### config.mk
export PLATFORM = ihp-sg13g2
export DESIGN_NAME = led_scheduler
export DESIGN_NICKNAME = d
export VERILOG_FILES = /design/src/rtl/led_pkg.sv /design/src/rtl/hold_timer.sv /design/src/rtl/led_scheduler.sv
export SDC_FILE = /design/constraint.sdc
export NUM_CORES = 1
export LEC_CHECK = 0
export ABC_AREA = 1
export BUFFER_PORTS_ARGS = -buffer_cell sg13g2_buf_2
export CELL_PAD_IN_SITES_DETAIL_PLACEMENT = 0
export CELL_PAD_IN_SITES_GLOBAL_PLACEMENT = 2
export CORE_ASPECT_RATIO = 1.2
export CORE_MARGIN = 17
export CORE_UTILIZATION = 31
export DETAILED_ROUTE_END_ITERATION = 12
export PLACE_DENSITY = 0.81
export SYNTH_ARGS = -nofsm -noshare
export SYNTH_HDL_FRONTEND = slang
export SYNTH_SLANG_ARGS = --single-unit
### constraint.sdc
create_clock -name clk -period 1.3 [get_ports clk]
set_input_delay 0.195 -clock clk [delete_from_list [all_inputs] [get_ports clk]]
set_output_delay 0.195 -clock clk [all_outputs]
set_load 0.005 [all_outputs]
### src/rtl/led_pkg.sv
// led_pkg: shared LED width, scheduler state encoding and round-robin index helpers.
package led_pkg;

   localparam int LED_W = 8;

   typedef enum logic {IDLE, GRANT} state_t;

   function automatic logic [2:0] rr_next(input logic [2:0] idx, input int n);
      return (int'(idx) + 1 >= n) ? 3'd0 : idx + 3'd1;
   endfunction

   // First set bit of req at or after ptr, wrapping modulo n; ptr if none.
   function automatic logic [2:0] rr_pick(input logic [7:0] req, input logic [2:0] ptr, input int n);
      logic [2:0] sel;
      int j;
      sel = ptr;
      for (int k = 7; k >= 0; k--) begin
         j = int'(ptr) + k;
         if (j >= n) j -= n;
         if (k < n && req[j[2:0]]) sel = j[2:0];
      end
      return sel;
   endfunction

endpackage

### src/rtl/hold_timer.sv
// hold_timer: loadable down-counter that saturates at zero and flags when it gets there.
module hold_timer #(
   parameter int W = 24
) (
   input  logic         clk,
   input  logic         rst,
   input  logic         load_i,
   input  logic [W-1:0] load_val_i,
   input  logic         en_i,
   output logic         zero_o
);

   logic [W-1:0] cnt_q, cnt_d;

   always_comb cnt_d = load_i ? load_val_i : (en_i && cnt_q != '0) ? cnt_q - W'(1) : cnt_q;

   always_ff @(posedge clk or posedge rst) begin
      if (rst) cnt_q <= '0;
      else     cnt_q <= cnt_d;
   end

   assign zero_o = cnt_q == '0;

endmodule

### src/rtl/led_scheduler.sv
// led_scheduler: round-robin arbiter sharing one LED bank among requesters,
// holding each grant for a minimum time before rotating.
module led_scheduler
   import led_pkg::*;
#(
   parameter int               NUM_REQ     = 4,
   parameter int               HOLD_CYCLES = 12000000,
   parameter logic [LED_W-1:0] IDLE_PAT    = 8'h00
) (
   input  logic                     clk,
   input  logic                     rst,
   input  logic [NUM_REQ-1:0]       req,
   input  logic [LED_W*NUM_REQ-1:0] pat,
   output logic [NUM_REQ-1:0]       gnt,
   output logic [LED_W-1:0]         leds,
   output logic                     busy
);

   localparam int CW = $clog2(HOLD_CYCLES + 1);

   state_t               state_q, state_d;
   logic [2:0]           g_q, g_d, rr_q, rr_d, pick;
   logic [NUM_REQ-1:0]   gnt_q, gnt_d;
   logic [LED_W-1:0]     leds_q, leds_d;
   logic [7:0]           req_ext;
   logic [LED_W*8-1:0]   pat_ext;
   logic                 any, others, take, zero;

   // A new grant is issued from IDLE, on owner release, or on expiry with a competitor waiting.
   always_comb begin
      req_ext = '0;
      req_ext[NUM_REQ-1:0] = req;
      pat_ext = '0;
      pat_ext[LED_W*NUM_REQ-1:0] = pat;
      pick = rr_pick(req_ext, rr_q, NUM_REQ);
      any = |req;
      others = |(req & ~gnt_q);
      take = (state_q == IDLE || !req_ext[g_q]) ? any : (zero && others);
      state_d = take ? GRANT : (state_q == GRANT && !req_ext[g_q]) ? IDLE : state_q;
      g_d = take ? pick : g_q;
      rr_d = take ? rr_next(pick, NUM_REQ) : rr_q;
      for (int i = 0; i < NUM_REQ; i++) gnt_d[i] = state_d == GRANT && g_d == 3'(i);
      leds_d = (state_d == GRANT) ? pat_ext[{g_d, 3'b000} +: LED_W] : IDLE_PAT;
   end

   hold_timer #(.W(CW)) u_hold (
      .clk        (clk),
      .rst        (rst),
      .load_i     (take),
      .load_val_i (CW'(HOLD_CYCLES - 1)),
      .en_i       (state_q == GRANT),
      .zero_o     (zero)
   );

   always_ff @(posedge clk or posedge rst) begin
      if (rst) begin
         state_q <= IDLE;
         g_q     <= '0;
         rr_q    <= '0;
         gnt_q   <= '0;
         leds_q  <= IDLE_PAT;
      end else begin
         state_q <= state_d;
         g_q     <= g_d;
         rr_q    <= rr_d;
         gnt_q   <= gnt_d;
         leds_q  <= leds_d;
      end
   end

   assign gnt  = gnt_q;
   assign leds = leds_q;
   assign busy = state_q == GRANT;

endmodule
**Yosys cells after proc, flatten, opt, wreduce, memory -nomap -nowiden**

Index checks and enable logic that the tools add are counted.
W data, S select, Z words.

- Muxes and demuxes: 26
- $lt $le $gt $ge: 10
- Bitwise logic cells: 3
- Add/subtract/negate cells: 10
- Shift operators: 1
- Reduce and logical (&&, ||, !) cells: 15
- Equal/unequal tests: 3

Operators by type and width:

| operator | count |
|---|---|
| $shiftx A64 B7 Y8 | 1 |
| $mux W24 | 2 |
| $mux W3 | 10 |
| $logic_not A24 Y1 | 1 |
| $reduce_bool A24 Y1 | 1 |
| $sub A24 B1 Y24 const B | 1 |
| $lt A3 B4 Y1 const B | 5 |
| $ge A4 B3 Y1 const B | 4 |
| $bmux W1 S3 | 5 |
| $sub A3 B3 Y3 const B | 4 |
| $add A3 B1 Y4 const B | 2 |
| $add A3 B2 Y4 const B | 2 |
| $mux W1 | 8 |
| $mux W8 | 1 |
| $reduce_or A4 Y1 | 2 |
| $logic_and A1 B1 Y1 | 7 |
| $eq A3 B2 Y1 const B | 2 |
| $and A4 B4 Y4 | 1 |
| $not A4 Y4 | 1 |
| $add A3 B1 Y3 const B | 1 |
| $eq A3 B1 Y1 const B | 1 |
| $ge A3 B3 Y1 const B | 1 |
| $logic_not A3 Y1 | 1 |
| $reduce_bool A2 Y1 | 1 |
| 3 further kinds | 3 |

- Word-level logic and storage cells: 74
- Output and inout bits: 13
- Bits in registers: 43
- Bits of input ports: 38

**Depth between registers and ports, before layout**

- Depth after elaboration: 12
- Mapped depth: 16
- Depth with buffers taken out: 16

**Cells and area by module**

From an unflattened synthesis, not the netlist that was laid out.

- Cell total of the unflattened synthesis: 407
- Area, all modules: 5,209.1 µm²

By module, submodules not included:

| module | cells an instance | area each (µm²) | sequential area each (µm²) | times used |
|---|---|---|---|---|
| hold_timer | 230 | 2,901.2 | 1,175.7 | 1 |
| led_scheduler | 177 | 2,307.9 | 881.8 | 1 |

**Worst setup path before layout**

No wires, ideal clock.

- Path kind: register -> register
- From: register u_hold.cnt_q[8]
- To: register leds_q[2] (netlist: leds[2])
- Path buffers: 1
- Library setup time: 0.120 ns
- Stages on the path, launching flop included: 15
- Arrival: 1.284 ns
- Clock period less this slack: 1.404 ns
- Required time: 1.180 ns
- Slack: -0.104 ns
- Cells stage by stage: dfrbpq_1 > nor2_2 > nand2_2 > nor2_2 > nand3_1 > nor2_2 > nand3_1 > nand2_2 > nand3_1 > nand2_2 > buf_8 > nand3_1 > nand2_1 > nor2_1 > nor2b_1

- Cells in the longest elaborated chain, start to end: 6
- Elaborated cells between the ends (all ways): 7
- Those cells by class: shift (1); mux (4); reduce/logical (2)

RTL lines:

| element | RTL line | text |
|---|---|---|
| start: declaration | hold_timer.sv:13 | `logic [W-1:0] cnt_q, cnt_d;` |
| start signal: assignment | hold_timer.sv:19 | `else cnt_q <= cnt_d;` |
| $logic_not A24 Y1 * | hold_timer.sv:22 | `assign zero_o = cnt_q == '0;` |
| $logic_and A1 B1 Y1 * | led_scheduler.sv:38 | `take = (state_q == IDLE \|\| !req_ext[g_q]) ? any : (zero && others);` |
| $mux W1 * | led_scheduler.sv:38 |  |
| $mux W3 | led_scheduler.sv:40 | `g_d = take ? pick : g_q;` |
| $shiftx A64 B7 Y8 | led_scheduler.sv:43 | `leds_d = (state_d == GRANT) ? pat_ext[{g_d, 3'b000} +: LED_W] : IDLE_PAT;` |
| $mux W8 * | led_scheduler.sv:43 |  |
| net leds_d[2] | led_scheduler.sv:24 | `logic [LED_W-1:0] leds_q, leds_d;` |
| end signal: assignment | led_scheduler.sv:67 | `leds_q <= leds_d;` |
| end: declaration | led_scheduler.sv:24 |  |

Mark *: on every way through the listed nets, which the timed path passes. The rest lies on a longest branch.
A chain may end at the register's enable or synchronous reset.

**Worst setup path in the final report**

- From: register u_hold.cnt_q[2]
- To: register leds_q[7] (netlist: leds[7])

The elaborated chain is that of the path after synthesis.

==> run_results.csv <==
group,metric,value,unit
outcome,status,"finished, violations left",
outcome,violations,"negative setup slack",
place,portBuffers,50,
floorplan,core-area,0.01347,mm²
place,pre_cts_ws,-0.3862,ns
floorplan,io_pins,51,
detailed_routing,avgRoutedWirePerCell,19.39,µm
final_layout,final_util,0.4628,
yosys,ys_top_cells_by_area,"dfrbpq_1, nand2_1, nand3_1",
yosys,syn_nets,354,
critical_path,crit_path_max_fanout,8,
min_path,hp-class,"in -> reg",
place,post-dp-hpwl,7.374,mm
detailed_routing,wl_metal4,132,µm
yosys,syn_area,0.004365,mm²
critical_path,worstSetupStartpointType,"flop",
sta,fin_crit_sh,1.191,
detailed_routing,wl_metal3,3.869,mm
detailed_routing,wirelength,9.619,mm
detailed_routing,drt_first_pass_iters,4,
global_routing,grt_first_pass_wirelength,15.86,mm
global_routing,overflow,0,
yosys,synth-seq-cells,42,
final_layout,multiInputGateArea,0.002154,mm²
final_layout,drive_gt1_frac,0.2883,
critical_path,required,1.42,ns
final_layout,diodes,0,
flow_run,cap_violations,0,
yosys,yosysTopAreaCell,"dfrbpq_1",
sta,finalSetupTns,-3.777,ns
sta,drv_fanout,0,
place,place_congestion,0.5423,
final_layout,nets,530,
final_layout,seq_area,0.002072,mm²
yosys,synth-seq-area-share,0.4713,
detailed_routing,via_count,2485,
sta,hold_violations,0,
yosys,avgSynthCellArea,13.81,µm²
sta,slew_headroom,0.9226,
clocking,htreeDepth,3,
yosys,yosysMostFrequentCell,"nand2_1",
clocking,cts_made_buffers,9,
clocking,cts_tree,"done",
floorplan,rows,33,
final_layout,fillers,876,
detailed_routing,drt_iter0_markers,88,
floorplan,nWellTaps,0,
place,placed_cells,462,
global_routing,antenna_found_initial,0,
power,power.density,982.6,mW/mm²
detailed_routing,route.detailed.drc,0,
clocking,clk_transition_reported_paths,0.04,ns
sta,drv_slew,0,
sta,period_needed,1.549,ns
detailed_routing,viasPerCell,5.010,
final_layout,area_delta_synth_final,42.81,%
critical_path,worst_ep_arrival_time,1.67,ns
sta,rsz0062_at_grt,"yes",
floorplan,die_w,142.3,µm
global_routing,grt_usage,0.05943,
critical_path,crit_type,"reg -> reg",
yosys,synth.distinct_cells,25,
yosys,synth_flop_cell,"dfrbpq_1",
detailed_routing,antenna_left,0,
yosys,ys_top_cells_by_count,"nand2_1, dfrbpq_1, nand3_1, nor2_1, inv_1",
critical_path,end_kind,"flop",
clocking,cts-root-buf,"buf_4",
sta,fmax,645.7,MHz
sta,finalWorstSetupSlack,-0.2487,ns
yosys,yosysWarnings,1,
sta,finClkSkew,0.005263,ns
yosys,synth_top_area_frac,0.4713,
floorplan,die_h,164.0,µm
clocking,clock-sinks,42,
detailed_routing,drt-metal2-wl,5.616,mm
clocking,cts_buffer_depth,2,
floorplan,die_area,0.02334,mm²
sta,finalSetupViolCount,35,
floorplan,start_util,0.3240,
power,ir_drop,35.25,mV
global_routing,grt_max_degree,9,
yosys,syn_inst,316,
power,total_power,6126,µW
sta,worst_slew_pin_slew,0.1941,ns
global_routing,grt_pass1_vias,2698,
final_layout,final_cells,496,
clocking,insertion_delay,0.23,ns
power,p_leak,0.4789,µW
-- cell type report --
cell class	instances	share of cell area
Timing Repair Buffer	174	0.2657
Inverter	33	0.03027
Multi-Input combinational cell	232	0.3455
Clock inverter	6	0.005239
Clock buffer	9	0.02095
Sequential cell	42	0.3324
-- sequential cells by signal, summed over array words and instances, names as in the netlist --
signal / count
rr_q: 2
leds: 8
gnt: 4
u_hold.cnt_q: 24
busy: 1
g_q: 3
-- stage by stage --
step	hold slack, ns	instance area [µm²]
floorplan	0.2569	4369
global placement	0.2646	5558
detailed placement	0.2675	5558
CTS	0.2122	6142
global route	0.2150	6234
finish	0.2253	6234
-- what timing repair did --
action                                  in CTS  in global routing
hold endpoints to repair                     0                  0
hold buffers                                 0                  0
endpoints found under the setup margin      41                 41
resized for setup                           49                 24
pin swaps                                   17                  9
setup buffers                               30                  6
-- critical path, cell delays in order (launching register included) --
cell and delay [ns]:
dfrbpq_2 0.19, nor2_2 0.06, nand2_2 0.07, nor2_2 0.07
nand3_1 0.14, nor2_2 0.10, nand3_1 0.11, nand2_2 0.08
inv_2 0.05, buf_1 0.08, nand2_1 0.05, nand2_2 0.07
buf_4 0.11, nand3_1 0.05, nand2_1 0.09, nor2_2 0.07
nor2b_1 0.04
-- power by group --
part | switching [µW] | internal [µW]
logic | 1630 | 1700
clock network | 305 | 268
registers | 87.7 | 2130
-- logic make-up (layout without fill, tap and decap cells) --
kind of cell,Yosys count,after routing,synth area share
AND/OR/NAND/NOR,190,190,0.3624
buffers and inverters,42,222,0.07398
flip-flops,42,42,0.4713
AO/OA/AOI/OAI,40,40,0.08562
XOR/XNOR,2,2,0.006650
-- metal layers --
metal,track usage,share of wire
Metal5,0,0
Metal4,0.0005884,0.014
Metal3,0.09078,0.40
Metal2,0.1532,0.58
-- cell usage in the layout, fill, tap and decap left out, types with 2 or more instances in the layout --
cell / Yosys / routed
dfrbpq_1: 42 / 34
nand2_1: 68 / 56
a21oi_2: 0 / 5
nor2_2: 6 / 15
buf_2: 2 / 58
dfrbpq_2: 0 / 8
buf_1: 1 / 98
buf_8: 3 / 14
nand3_1: 40 / 40
nand3b_1: 3 / 3
inv_2: 2 / 5
o21ai_1: 15 / 15
a21oi_1: 22 / 17
nor4_2: 1 / 2
inv_1: 31 / 34
a21o_1: 3 / 3
nor3_1: 11 / 4
nor3_2: 0 / 7
nand2_2: 3 / 15
nand2b_1: 8 / 8
nor2_1: 34 / 25
and2_1: 2 / 2
nor2b_1: 11 / 10
buf_4: 3 / 12
-- path summary, 6_finish.rpt --
check	end	cells past startpoint	startpoint	slack, ns
max	leds[7]	16	u_hold.cnt_q[2]	-0.25
min	leds[2]	5	pat[10]	0.23
max in group asynchronous	u_hold.cnt_q[14]	4	rst	0.74
min in group asynchronous	u_hold.cnt_q[8]	2	rst	0.27
min reg2reg	g_q[2]	1	g_q[2]	0.28
max reg2reg	leds[7]	16	u_hold.cnt_q[2]	-0.25
Power figures use the tool's default switching activity.
